===== config.mk =====
export PLATFORM = asap7
export DESIGN_NAME = mmu_ctx_loader
export DESIGN_NICKNAME = d
export VERILOG_FILES = /design/src/rtl/mmu_ctx_loader.sv
export SDC_FILE = /design/constraint.sdc
export NUM_CORES = 1
export LEC_CHECK = 0
export BUFFER_PORTS_ARGS = -buffer_cell BUFx2_ASAP7_75t_R
export CAP_MARGIN = 20
export CORE_MARGIN = 1.5
export CORE_UTILIZATION = 45
export CORNER = TC
export CTS_BUF_LIST = BUFx4_ASAP7_75t_R BUFx8_ASAP7_75t_R BUFx16f_ASAP7_75t_R
export DETAILED_ROUTE_END_ITERATION = 8
export GPL_TIMING_DRIVEN = 0
export PLACE_DENSITY = 0.73
export SYNTH_ARGS = -nofsm -noshare
export SYNTH_HDL_FRONTEND = slang
export SYNTH_SLANG_ARGS = --single-unit

===== constraint.sdc =====
# times in ps, capacitances in fF
create_clock -name clk -period 380 [get_ports clk]
set_input_delay 57 -clock clk [delete_from_list [all_inputs] [get_ports clk]]
set_output_delay 57 -clock clk [all_outputs]
set_load 3 [all_outputs]

===== src/rtl/mmu_ctx_loader.sv =====
// MMU context loader: walks a 4*NMMU-entry map table in memory and writes each entry to the MMU as a select/map pair.
// Optional build macro MMU_CTX_SAVE_FAULT_EN restores the pre-load fault register after the last entry.
module mmu_ctx_loader #(
    parameter int RV   = 16,
    parameter int VA   = RV,
    parameter int NMMU = 8,
    parameter int AW   = RV
) (
    input  logic          clk,
    input  logic          reset,
    input  logic          start,
    input  logic [AW-1:0] base,
    output logic          busy,
    output logic          done,
    output logic          mem_req,
    output logic [AW-1:0] mem_addr,
    input  logic          mem_ack,
    input  logic [RV-1:0] mem_rdata,
    output logic          mmu_reg_write,
    output logic [RV-1:0] mmu_reg_data,
    input  logic [RV-1:0] mmu_reg_read
);

    localparam int PW = $clog2(NMMU);
    localparam int U  = VA - PW;
    localparam int I  = PW + 2;
    localparam logic [I-1:0] LAST = I'(4 * NMMU - 1);

`ifdef MMU_CTX_SAVE_FAULT_EN
    typedef enum logic [2:0] {IDLE, FETCH, SEL, MAP, RESTORE, FIN} state_t;
`else
    typedef enum logic [2:0] {IDLE, FETCH, SEL, MAP, FIN} state_t;
`endif

    state_t         state_q, state_d;
    logic [I-1:0]   idx_q, idx_d;
    logic [AW-1:0]  base_q, base_d;
    logic [RV-1:1]  map_q, map_d;
    logic [RV-1:0]  data_q, data_d;
    logic           done_q, done_d;
    logic           wr;
    logic           req;
    logic [RV-1:0]  sel_w;

`ifdef MMU_CTX_SAVE_FAULT_EN
    logic [RV-1:1]  save_q;
    logic           unused_bits;
    assign unused_bits = mem_rdata[0] ^ mmu_reg_read[0];

    // Fault register snapshot taken on the same edge that accepts start
    always_ff @(posedge clk) begin
        if (state_q == IDLE && start) begin
            save_q <= mmu_reg_read[RV-1:1];
        end
    end
`else
    logic           unused_bits;
    assign unused_bits = mem_rdata[0] ^ (^mmu_reg_read);
`endif

    // Select word: page in the top bits, ins/sup flags in bits 4/3, valid bit0 clear
    always_comb begin
        sel_w          = '0;
        sel_w[VA-1:U]  = idx_q[PW-1:0];
        sel_w[4]       = idx_q[I-1];
        sel_w[3]       = idx_q[I-2];
    end

    always_ff @(posedge clk) begin
        if (reset) begin
            state_q <= IDLE;
            idx_q   <= '0;
            base_q  <= '0;
            data_q  <= '0;
            done_q  <= 1'b0;
        end else begin
            state_q <= state_d;
            idx_q   <= idx_d;
            base_q  <= base_d;
            data_q  <= data_d;
            done_q  <= done_d;
        end
    end

    always_ff @(posedge clk) begin
        map_q <= map_d;
    end

    always_comb begin
        state_d = state_q;
        idx_d   = idx_q;
        base_d  = base_q;
        map_d   = map_q;
        data_d  = data_q;
        done_d  = 1'b0;
        wr      = 1'b0;
        req     = 1'b0;
        case (state_q)
            IDLE: begin
                if (start) begin
                    base_d  = base;
                    idx_d   = '0;
                    state_d = FETCH;
                end
            end
            FETCH: begin
                req = 1'b1;
                if (mem_ack) begin
                    map_d   = mem_rdata[RV-1:1];
                    state_d = SEL;
                end
            end
            SEL: begin
                wr      = 1'b1;
                data_d  = sel_w;
                state_d = MAP;
            end
            MAP: begin
                wr     = 1'b1;
                data_d = {map_q, 1'b1};
                if (idx_q == LAST) begin
`ifdef MMU_CTX_SAVE_FAULT_EN
                    state_d = RESTORE;
`else
                    state_d = FIN;
`endif
                end else begin
                    idx_d   = idx_q + 1'b1;
                    state_d = FETCH;
                end
            end
`ifdef MMU_CTX_SAVE_FAULT_EN
            RESTORE: begin
                wr      = 1'b1;
                data_d  = {save_q, 1'b0};
                state_d = FIN;
            end
`endif
            FIN: begin
                done_d  = 1'b1;
                state_d = IDLE;
            end
            default: state_d = IDLE;
        endcase
    end

    // Write data is driven combinationally in the write cycle and held afterwards
    assign mmu_reg_write = wr;
    assign mmu_reg_data  = data_d;
    assign mem_req       = req;
    assign mem_addr      = base_q + AW'(idx_q);
    assign busy          = (state_q != IDLE);
    assign done          = done_q;

endmodule

### Word level (Yosys, flattened, before mapping)

Cells that the tools add are included.

| operators by class | value |
|---|---|
| $add $sub $neg | 2 |
| $mul | 0 |
| divide/modulo/power cells | 0 |
| order comparisons | 0 |
| eq/ne operators | 8 |
| shifts and indexed selects | 0 |
| multiplexer cells | 11 |
| bitwise gates (word level) | 0 |
| reductions and logical operators | 8 |

Operator list:

| kind | number |
|---|---|
| $pmux 16 s2 | 1 |
| $add 16x5->16 | 1 |
| $pmux 3 s4 | 1 |
| $mux 5 | 2 |
| $pmux 5 s2 | 1 |
| $mux 3 | 3 |
| $eq 3x2->1 const B | 2 |
| $ne 2x2->1 const B | 3 |
| $reduce_and 2->1 | 3 |
| $add 5x1->5 const B | 1 |
| $eq 5x5->1 const B | 1 |
| $eq 3x1->1 const B | 1 |
| $eq 3x3->1 const B | 1 |
| $logic_not 3->1 | 1 |
| $mux 1 | 3 |
| $reduce_and 3->1 | 1 |
| $reduce_bool 3->1 | 1 |
| $reduce_bool 2->1 | 1 |
| $reduce_or 2->1 | 1 |

| storage, ports and cells | value |
|---|---|
| register bits after elaboration | 56 |
| latch bits | 0 |
| bits in writable memories | 0 |
| bits in read-only memories | 0 |
| memories | 0 |

### Logic depth before layout (Yosys ltp)

Gate-level depths: netlist (run 1).

| depth | value |
|---|---|
| depth after elaboration | 3 |
| depth in mapped cells | 7 |

### Worst setup path before layout (run 1)

No wires, ideal clock.

| path | value |
|---|---|
| path type | reg2out |
| from | register idx_q[1] |
| to | output port mem_addr[14] |
| arrival | 305.6 ps |
| required time | 323.0 ps |
| setup slack | 17.4 ps |
| stages on the path, launching flop included | 8 |
| buffers on the path | 0 |
| path through | DFFHQNx1 INVx1 FAx1 MAJx2 MAJx2 MAJx2 OR5x1 XOR2x2 |

| on the way | value |
|---|---|
| longest elaborated chain between the ends | 1 |

RTL lines:

| element | line | RTL |
|---|---|---|
| from (decl) | 36 | `logic [I-1:0] idx_q, idx_d;` |
| from (signal assigned) | 78 | `idx_q <= idx_d;` |
| $add 16x5->16 | 151 | `assign mem_addr = base_q + AW'(idx_q);` |
| to (decl) | 16 | `output logic [AW-1:0] mem_addr,` |

No other way between the ends.

### Worst setup path in the final report (run 1)

| path | value |
|---|---|
| from | register idx_q[0] |
| to | output port mem_addr[9] |

Same word-level chain as after synthesis.

==> metrics.md, run 1 <==
| Metric | Value |
|---|---|
| Hold WC Path Type | `primary input to register` |
| WP data arrival | `369 ps` |
| Endpoints failing setup | `11` |
| Starting Density | `46.6%` |
| Simple-Gate Fraction of Synth Area | `~22%` |
| Minimum clock period | `426 ps` |
| Critical path buffers and inverters | `2` |
| Critical-path top delay cell | `DFFHQNx2` |
| Area leader, netlist | `DFFHQNx1` |
| Latest clock arrival within the worst-skew pair | `59 ps` |
| Wire per inst | `1.74 um` |
| #FFs+latches synth | `56` |
| Area delta synth->final | `23.6%` |
| Pin count of the biggest net entering global routing | `17` |
| Grt ovf | `0` |
| Crit path kind | `register to primary output` |
| PwrDens | `8690 mW/mm2` |
| Vias in the first global route | `2641` |
| H-tree Lvls | `2` |
| CTS tree | `done` |
| I/O Pins | `88` |
| PnR Total Power | `0.410 mW` |
| Fin. Hold Viols | `0` |
| CP Launch Type | `register` |
| Share of layout cells above drive strength 1 | `51.7%` |
| Worst Setup SP | `idx_q[0]$_SDFFE_PP0P_` |
| Final setup margin | `-45.7 ps` |
| Nets | `~410` |
| Worst setup EP type | `primary output` |
| Clock Pin Slew Worst Setup and Hold Paths | `between 20 and 30 ps` |
| Xor and xnor area share after synthesis | `8.41%` |
| Via-to-Cell Ratio | `approximately 6.2` |
| Pre-CTS setup slack | `-16.2 ps` |
| Pre-antenna DRT Iters | `5` |
| CP max stage delay | `roughly 68 ps` |
| Non-Filler Instances | `approximately 430` |
| Count leader, synth | `DFFHQNx1` |
| DR iter-0 viols | `62` |
| Ys async rst share | `0%` |
| Final Util | `57.6%` |
| Top_reg_cell synth | `DFFHQNx1` |
| CORE AREA | `~82 um2` |
| First-pass GRT wire length | `1.21 mm` |
| Delay-heaviest family, CP | `simple AND/OR/NAND/NOR gates` |
| Die W | `12.2 um` |
| Post-Syn Area | `38.1 um2` |
| CP cell instances | `BUFx3 -> OA222x2 -> OR3x1 -> OA21x2 -> OR5x1 -> XOR2x2 -> BUFx2` |
| Num CTS Buffers | `5` |
| Fmax | `2350 MHz` |
| Final RePlAce weighted congestion | `0.534` |
| Row Count | `33` |
| Post-synth cell types | `25` |
| Sequential fraction of the synthesis area | `42.8%` |
| Largest family of logic cells by synthesized area | `simple AND/OR/NAND/NOR gates` |
| Residual DRC | `0` |
| Synthesized Nets | `330` |
| Post-synthesis compound-gate area fraction | `18.6%` |
| Syn avg cell area | `around 0.14 um2` |
| Most frequent cells after synthesis | `56 x DFFHQNx1, 25 x NAND2x1, 23 x AND2x2, 23 x OA211x2, 22 x AO21x1` |
| Die Area | `149 um2` |
| Unrepaired setup endpoints after global routing | `yes` |
| Fin crit share | `112%` |
| Warning count from the yosys run | `1` |
| Adder-cell share of the synthesized area | `1.91%` |
| Min Hold Slack | `6.86 ps` |
| Relative slew slack | `78.9%` |
| Die H | `between 10 and 15 um` |
| Critical Path RT | `323 ps` |
| VDD IR-drop max | `between 2000 and 3000 uV` |
| Worst-path fanout max | `7` |
| Total inserted antenna cells | `0` |
| Via count | `about 2700` |
| Hold Crit Start | `reset` |
| Synth Instances | `277` |
| Worst-Margin Slew | `between 60 and 70 ps` |
| FILL cells | `458` |
| Outcome | `finished, violations left` |
| Clock sink total | `between 50 and 60` |
| Synth area leaders | `DFFHQNx1 43%, OA211x2 7.0%, XOR2x2 6.3%` |
| Max-slew violation count | `0` |
| Port Buf Inserts | `70` |
| Share of the synthesized area in the top cell type | `a little over two fifths` |
| Final Skew | `3.59 ps` |
| Final WL | `746 um` |
| Cells after DPL | `413` |
| Antenna-violating nets left | `0` |
| P_leak | `between 40 and 50 nW` |
| Root buffer selected by CTS | `BUFx4` |
| Reg2reg start | `idx_q[0]$_SDFFE_PP0P_` |
| Max_cap viols | `0` |
| Clk buf depth | `2` |
| Total Routing Usage GR | `6.17%` |
| Failing checks | `setup timing` |
| # hold bufs at CTS | `0` |
| Detail Placement HPWL | `581 um` |
[registers in the layout (all words and copies together), names as in the netlist]
signal	count
base_q	16
done	1
state_q	3
map_q	15
data_q	16
idx_q	5
[power breakdown]
part / leakage (nW) / switching, mW / internal, mW
sequential: 12.7 / 0.0180 / 0.204
combinational: 30.3 / 0.0431 / 0.0496
clock: 1.15 / 0.0525 / 0.0427
total: 44.1 / 0.114 / 0.296
[placed cells by master (no fill, tap or decap), types with 3 or more instances in the layout]
master / Yosys / final
AND2x2: 23 / 23
AND3x1: 4 / 4
AO21x1: 22 / 22
BUFx2: 13 / 79
BUFx3: 3 / 10
BUFx4: 0 / 5
BUFx6f: 1 / 5
DFFHQNx1: 56 / 54
INVx1: 20 / 18
INVx2: 1 / 3
MAJx2: 4 / 4
NAND2x1: 25 / 24
NOR2x1: 19 / 19
OA211x2: 23 / 23
OA21x2: 6 / 6
OAI22x1: 10 / 10
OR3x1: 8 / 8
OR4x1: 6 / 6
OR5x1: 5 / 5
XNOR2x2: 5 / 5
XOR2x2: 15 / 15
[through the flow]
step / instance area (um2) / setup TNS (ps)
after CTS: 46.9 / -389
after global routing: 47.1 / -463
after detailed placement: 45.2 / -16.2
after global placement: 45.2 / -14.1
after floorplan: 38.1 / 0
final: 47.1 / -370
[cell families after synthesis]
family          Yosys count
compound gates           64
flops                    56
xor+xnor                 20
simple gates             94
buf+inv                  38
fa+ha+maj                 5
[worst paths after layout]
check             slack [ps]                    end  depth (start not counted)
hold / removal             7  idx_q[0]$_SDFFE_PP0P_                          2
hold reg to reg           67  data_q[11]$_SDFF_PP0_                          2
setup / recovery         -46            mem_addr[9]                          7
setup reg to reg         114  idx_q[1]$_SDFFE_PP0P_                          6
[layer usage]
layer	wire length, um	vias to the layer above	global-route usage [%]	share of wire, %
M7	0	-	0	0
M6	0	0	0	0
M5	32	0	2.16	4.3
M4	81	30	3.19	11
M3	328	125	11.4	44
M2	303	1392	13.5	41
M1	-	1105	-	-
[timing repair]
action                                  in CTS  in global routing
setup buffers                                6                  1
endpoints found under the setup margin      24                 26
resized for setup                           10                  3
pin swaps                                    7                  5
cloned                                       0                  0
[layout make-up]
type	instances	area, um2	share of cell area [%]
sequential	56	16.4	34.7
multi-input combinational	183	19.6	41.5
buffer	17	1.36	2.88
clock inverter	1	0.0729	0.155
tap	66	1.92	4.09
inverter	21	0.962	2.04
timing repair buffer	77	6.01	12.8
clock buffer	7	0.860	1.83
No activity file was read; power rests on OpenSTA's default activity.
==> run 2: changes to the inputs <==
--- a/config.mk
+++ b/config.mk
@@ -14,6 +14,7 @@
 export DETAILED_ROUTE_END_ITERATION = 8
 export GPL_TIMING_DRIVEN = 0
 export PLACE_DENSITY = 0.73
+export REMOVE_ABC_BUFFERS = 1
 export SYNTH_ARGS = -nofsm -noshare
 export SYNTH_HDL_FRONTEND = slang
 export SYNTH_SLANG_ARGS = --single-unit
==> run 2 against run 1 <==
The flow still finishes with violations (setup timing). Power is 2.9% higher. Design area shrank 1.7%. Clock skew grew 1.4 ps. Sequential power about the same. Clock power grew 14%. Global-route usage fell by 0.35 points. Core utilization decreased by 0.98 points. Worst setup slack improved by 0.67 ps. Die area did not move. Via count fell by 0.98%. Sequential share of layout area rose by 0.60 points. Critical path type unchanged.
==> metrics.md, run 2 (synthesis results as in run 1) <==
| Metric | Value |
|---|---|
| Share of layout cells above drive strength 1 | `49.7%` |
| Port Buf Inserts | `70` |
| DP Area | `43.8 um2` |
| Area delta synth->final | `21.5%` |
| CP Launch Type | `register` |
| Unrepaired setup endpoints after global routing | `yes` |
| Worst-path fanout max | `4` |
| Hold WC Path Type | `primary input to register` |
| PnR Total Power | `0.421 mW` |
| P_leak | `43.2 nW` |
| Latest clock arrival within the worst-skew pair | `60 ps` |
| Fin crit share | `112%` |
| Via count | `approximately 2600` |
| # hold bufs at CTS | `0` |
| Failing checks | `setup timing` |
| First-pass GRT wire length | `1.15 mm` |
| Pin count of the biggest net entering global routing | `37` |
| Largest regs | `base_q x16, data_q x16, map_q x15` |
| M2 WL | `287 um` |
| Min Hold Slack | `7.01 ps` |
| Fin. Hold Viols | `0` |
| H-tree Lvls | `2` |
| Die H | `between 10 and 15 um` |
| Num CTS Buffers | `5` |
| Worst-Margin Slew | `roughly 270 ps` |
| Final Skew | `4.94 ps` |
| Die Area | `149 um2` |
| Relative slew slack | `between 10% and 20%` |
| CORE AREA | `81.8 um2` |
| Fmax | `2350 MHz` |
| M3 wire length | `305 um` |
| PwrDens | `9100 mW/mm2` |
| Worst setup EP type | `primary output` |
| VDD IR-drop max | `2180 uV` |
| Most frequent cells in the layout | `65 x BUFx2, 54 x DFFHQNx1, 24 x NAND2x1` |
| Residual DRC | `0` |
| Detail Placement HPWL | `516 um` |
| Starting Density | `46.6%` |
| Row Count | `33` |
| Final setup margin | `-45.0 ps` |
| Vias in the first global route | `2468` |
| Wire per inst | `1.72 um` |
| Crit path kind | `register to primary output` |
| Pre-antenna DRT Iters | `2` |
| FILL cells | `475` |
| Via-to-Cell Ratio | `6.34` |
| Outcome | `finished, violations left` |
| Total Routing Usage GR | `5.82%` |
| Clock Pin Slew Worst Setup and Hold Paths | `28 ps` |
| Antenna-violating nets left | `0` |
| Setup TNS | `-327 ps` |
| Grt ovf | `0` |
| Final RePlAce weighted congestion | `0.515` |
| CTS tree | `done` |
| Post-Layout Inst Area | `about 46 um2` |
| Minimum clock period | `425 ps` |
| Clock sink total | `56` |
| Final WL | `712 um` |
| Nets | `400` |
| Clk buf depth | `2` |
| Critical Path RT | `roughly 320 ps` |
| Die W | `12.2 um` |
| WL M4 | `85 um` |
| Top Metal Used | `M5` |
| I/O Pins | `a little under 90` |
| WP data arrival | `368 ps` |
| Most common cell after layout, fill and taps aside | `BUFx2` |
| Endpoints failing setup | `11` |
| Max_cap viols | `0` |
| DR iter-0 viols | `93` |
| Max-slew violation count | `0` |
| Root buffer selected by CTS | `BUFx4` |
| Total inserted antenna cells | `0` |
==> run 2: cell types whose count changed in the layout (fill, tap and decap cells not counted) <==
cell and change:
BUFx4 +1, BUFx16f +1, INVx3 -1, BUFx8 -1, INVx5 +1, INVx2 -1
BUFx2 -14
==> run 2: power by group <==
| group | total, mW | switching (mW) | leakage, nW | internal [mW] |
|---|---|---|---|---|
| Combinational | 0.0891 | 0.0405 | 29.0 | 0.0486 |
| Sequential | 0.223 | 0.0192 | 12.7 | 0.204 |
| Clock | 0.109 | 0.0541 | 1.47 | 0.0552 |
==> run 2: area by class of cell <==
class | count | area, um2 | share of cell area (%)
timing repair buffer | 80 | 6.34 | 13.7
multi-input combinational | 183 | 19.6 | 42.3
inverter | 21 | 1.01 | 2.17
tap | 66 | 1.92 | 4.16
sequential | 56 | 16.4 | 35.3
clock buffer | 8 | 1.11 | 2.39
==> run 2: repair_timing <==
action                                 4_1_cts  5_1_grt
pin swaps                                    8        8
endpoints found under the hold margin        0        0
gates cloned                                 0        0
setup buffers                                8        2
resized for setup                           14        4
setup endpoints to repair                   26       15
==> run 2: worst paths after layout <==
path / slack (ps) / endpoint / startpoint / cells past startpoint
hold reg to reg: 67 / data_q[9]$_SDFF_PP0_ / data_q[9]$_SDFF_PP0_ / 2
hold / removal: 7 / idx_q[0]$_SDFFE_PP0P_ / reset / 2
setup / recovery: -45 / mem_addr[14] / idx_q[0]$_SDFFE_PP0P_ / 8
setup reg to reg: 49 / idx_q[2]$_SDFFE_PP0P_ / state_q[1]$_SDFFE_PP0P_ / 5
==> run 2: stage by stage <==
| stage | worst slack (ps) | std cells | utilization, % |
|---|---|---|---|
| after detailed placement | -18.0 | 396 | 53.5 |
| after floorplan | 17.1 | 260 | - |
| final | -45.0 | 414 | 56.6 |
| after global placement | -15.5 | 396 | 53.5 |
| after CTS | -58.8 | 412 | 56.3 |
| after global routing | -57.6 | 414 | 56.6 |
==> run 2: per-layer routing <==
layer | global-route usage (%) | up-vias
M6 | 0 | 0
M2 | 12.8 | 1382
M5 | 1.94 | 0
M1 | - | 1077
M3 | 10.4 | 135
M7 | 0 | -
M4 | 3.54 | 32
==> run 2: critical path, stage by stage, from the launching register on <==
cell,delay [ps]
DFFHQNx2,66
NOR2x1,18
FAx1,23
MAJx2,34
MAJx2,30
MAJx2,34
OR5x1,50
XOR2x2,37
BUFx6f,17
==> run 3: changes to the inputs <==
--- a/config.mk
+++ b/config.mk
@@ -13,7 +13,8 @@
 export CTS_BUF_LIST = BUFx4_ASAP7_75t_R BUFx8_ASAP7_75t_R BUFx16f_ASAP7_75t_R
 export DETAILED_ROUTE_END_ITERATION = 8
 export GPL_TIMING_DRIVEN = 0
-export PLACE_DENSITY = 0.73
+export MAX_ROUTING_LAYER = M5
+export PLACE_DENSITY = 0.75
 export REMOVE_ABC_BUFFERS = 1
 export SYNTH_ARGS = -nofsm -noshare
 export SYNTH_HDL_FRONTEND = slang
==> constraint.sdc (replaced) <==
# times in ps, capacitances in fF
create_clock -name clk -period 360 [get_ports clk]
set_input_delay 54 -clock clk [delete_from_list [all_inputs] [get_ports clk]]
set_output_delay 54 -clock clk [all_outputs]
set_load 3 [all_outputs]
==> run 3 against run 2 <==
The flow still finishes with violations (setup timing). Power increased by 11%. Critical endpoint unchanged. Die area stayed put. Highest routed layer unchanged. Critical path depth is the same. Core utilization increased by 2.2 points.
==> metrics.md, run 3 (synthesis results as in run 1) <==
| Metric | Value |
|---|---|
| Nets | `410` |
| First-pass GRT wire length | `1.14 mm` |
| Num CTS Buffers | `5` |
| Latest clock arrival within the worst-skew pair | `59 ps` |
| CTS tree | `done` |
| Clock Pin Slew Worst Setup and Hold Paths | `31 ps` |
| Power Internal | `0.343 mW` |
| Setup TNS | `-583 ps` |
| Largest regs | `base_q x16, data_q x16, map_q x15` |
| Outcome | `finished, violations left` |
| Most common cell after layout, fill and taps aside | `BUFx2` |
| Hold WC Path Type | `primary input to register` |
| Total inserted antenna cells | `0` |
| Logic pwr share | `about a fifth` |
| H-tree Lvls | `2` |
| Failing checks | `setup timing` |
| Residual DRC | `0` |
| Sequential share of power | `around half` |
| Post-Layout Inst Area | `around 48 um2` |
| Fmax | `2350 MHz` |
| R2R Path End | `idx_q[2]$_SDFFE_PP0P_` |
| Area delta synth->final | `26.2%` |
| Pre-antenna DRT Iters | `2` |
| Reg2reg setup slack | `approximately 28 ps` |
| Clk pwr share | `28.4%` |
| Die H | `between 10 and 15 um` |
| Final RePlAce weighted congestion | `0.555` |
| I/O Pins | `88` |
| Worst-Margin Slew | `267 ps` |
| Fin. Hold Viols | `0` |
| Hold Crit Start | `reset` |
| Most frequent cells in the layout | `57 x BUFx2, 53 x DFFHQNx1, 24 x NAND2x1` |
| Row Count | `33` |
| Reg2reg start | `state_q[1]$_SDFFE_PP0P_` |
| Via count | `2650` |
| Starting Density | `46.6%` |
| Total Routing Usage GR | `7.57%` |
| Crit path kind | `register to primary output` |
| CP Launch Type | `register` |
| Pin count of the biggest net entering global routing | `37` |
| Detail Placement HPWL | `512 um` |
| Critical Path RT | `306 ps` |
| Antenna-violating nets left | `0` |
| Fin crit share | `118%` |
| Net Sw Frac | `26.7%` |
| Port Buf Inserts | `70` |
| DP Area | `43.8 um2` |
| Wire per inst | `1.73 um` |
| Final WL | `between 700 and 800 um` |
| Final Util | `a little under 60%` |
| Clk buf depth | `2` |
| Worst Setup SP | `idx_q[0]$_SDFFE_PP0P_` |
| Min Hold Slack | `2.37 ps` |
| Worst setup EP type | `primary output` |
| R2R depth | `5` |
| FILL cells | `435` |
| Final Skew | `between 3 and 4 ps` |
| Via-to-Cell Ratio | `6.25` |
| Minimum clock period | `426 ps` |
| Vias in the first global route | `2471` |
| VDD IR-drop max | `2570 uV` |
| Clock sink total | `56` |
| Relative slew slack | `between 10% and 20%` |
| Endpoints failing setup | `11` |
| DR iter-0 viols | `81` |
| PwrDens | `a little under 10000 mW/mm2` |
| P_leak | `47.5 nW` |
| Root buffer selected by CTS | `BUFx4` |
| Final setup margin | `-65.5 ps` |
| Share of layout cells above drive strength 1 | `about half` |
| Die W | `12.2 um` |
| Max-slew violation count | `0` |
| P_sw | `0.125 mW` |
| Unrepaired setup endpoints after global routing | `yes` |
| CORE AREA | `81.8 um2` |
| Grt ovf | `0` |
| Die Area | `roughly 150 um2` |
| Worst Setup EP | `mem_addr[14]` |
| Worst-path fanout max | `2` |
| WP data arrival | `372 ps` |
| Max_cap viols | `0` |
[run 3: changes by cell type in the layout (fill, tap and decap cells not counted), sizes merged]
cell	change
BUF	+10
[run 3: how the worst min path moves through the flow]
stage                                       end  cells past startpoint
after floorplan           idx_q[0]$_SDFFE_PP0P_                      1
after global routing      idx_q[0]$_SDFFE_PP0P_                      2
after CTS                 idx_q[0]$_SDFFE_PP0P_                      2
after global placement     data_q[8]$_SDFF_PP0_                      2
after detailed placement  data_q[11]$_SDFF_PP0_                      2
final                     idx_q[0]$_SDFFE_PP0P_                      2
[run 3: area by class of cell]
| cell class | instances | area [um2] | area share (%) |
|---|---|---|---|
| Sequential cell | 56 | 16.4 | 34.0 |
| Timing Repair Buffer | 90 | 7.92 | 16.4 |
| Tap cell | 66 | 1.92 | 4.00 |
| Clock buffer | 8 | 1.33 | 2.76 |
| Multi-Input combinational cell | 183 | 19.6 | 40.7 |
| Inverter | 21 | 1.01 | 2.09 |
[run 3: power groups by stage]
stage	logic [mW]	registers, mW	clock network, mW
3_5_place_dp	0.0892	0.244	0
6_report	0.0992	0.236	0.133
2_1_floorplan	0.0678	0.242	0
5_1_grt	0.104	0.237	0.139
4_1_cts	0.0945	0.236	0.134
3_3_place_gp	0.0886	0.244	0
[run 3: critical path, cell delays in order, from the launching register on]
cell,delay (ps)
DFFHQNx2,67
NOR2x1,19
FAx1,25
MAJx2,34
MAJx2,30
MAJx2,31
OR5x1,50
XOR2x2,37
BUFx6f,17
[run 3: metrics by stage]
step                total power, mW  cells  worst slack [ps]
floorplan                     0.310    260             0.103
global placement              0.332    396             -32.5
detailed placement            0.334    396             -36.1
CTS                           0.464    414             -70.3
global route                  0.480    424             -76.0
finish                        0.467    424             -65.5
[run 3: what timing repair did]
item	CTS	global route
resized for setup	19	19
endpoints found under the setup margin	28	17
pin swaps	8	17
setup buffers	10	10
hold buffers	0	0
[run 3: routing by layer]
layer  track usage, %  wire length [um]  up-vias
M1                  -                 -     1097
M2               13.3               314     1380
M3               9.85               300      141
M4               3.51                83       32
M5               2.16                35        0
M6                  -                 0        0
M7                  -                 0        -
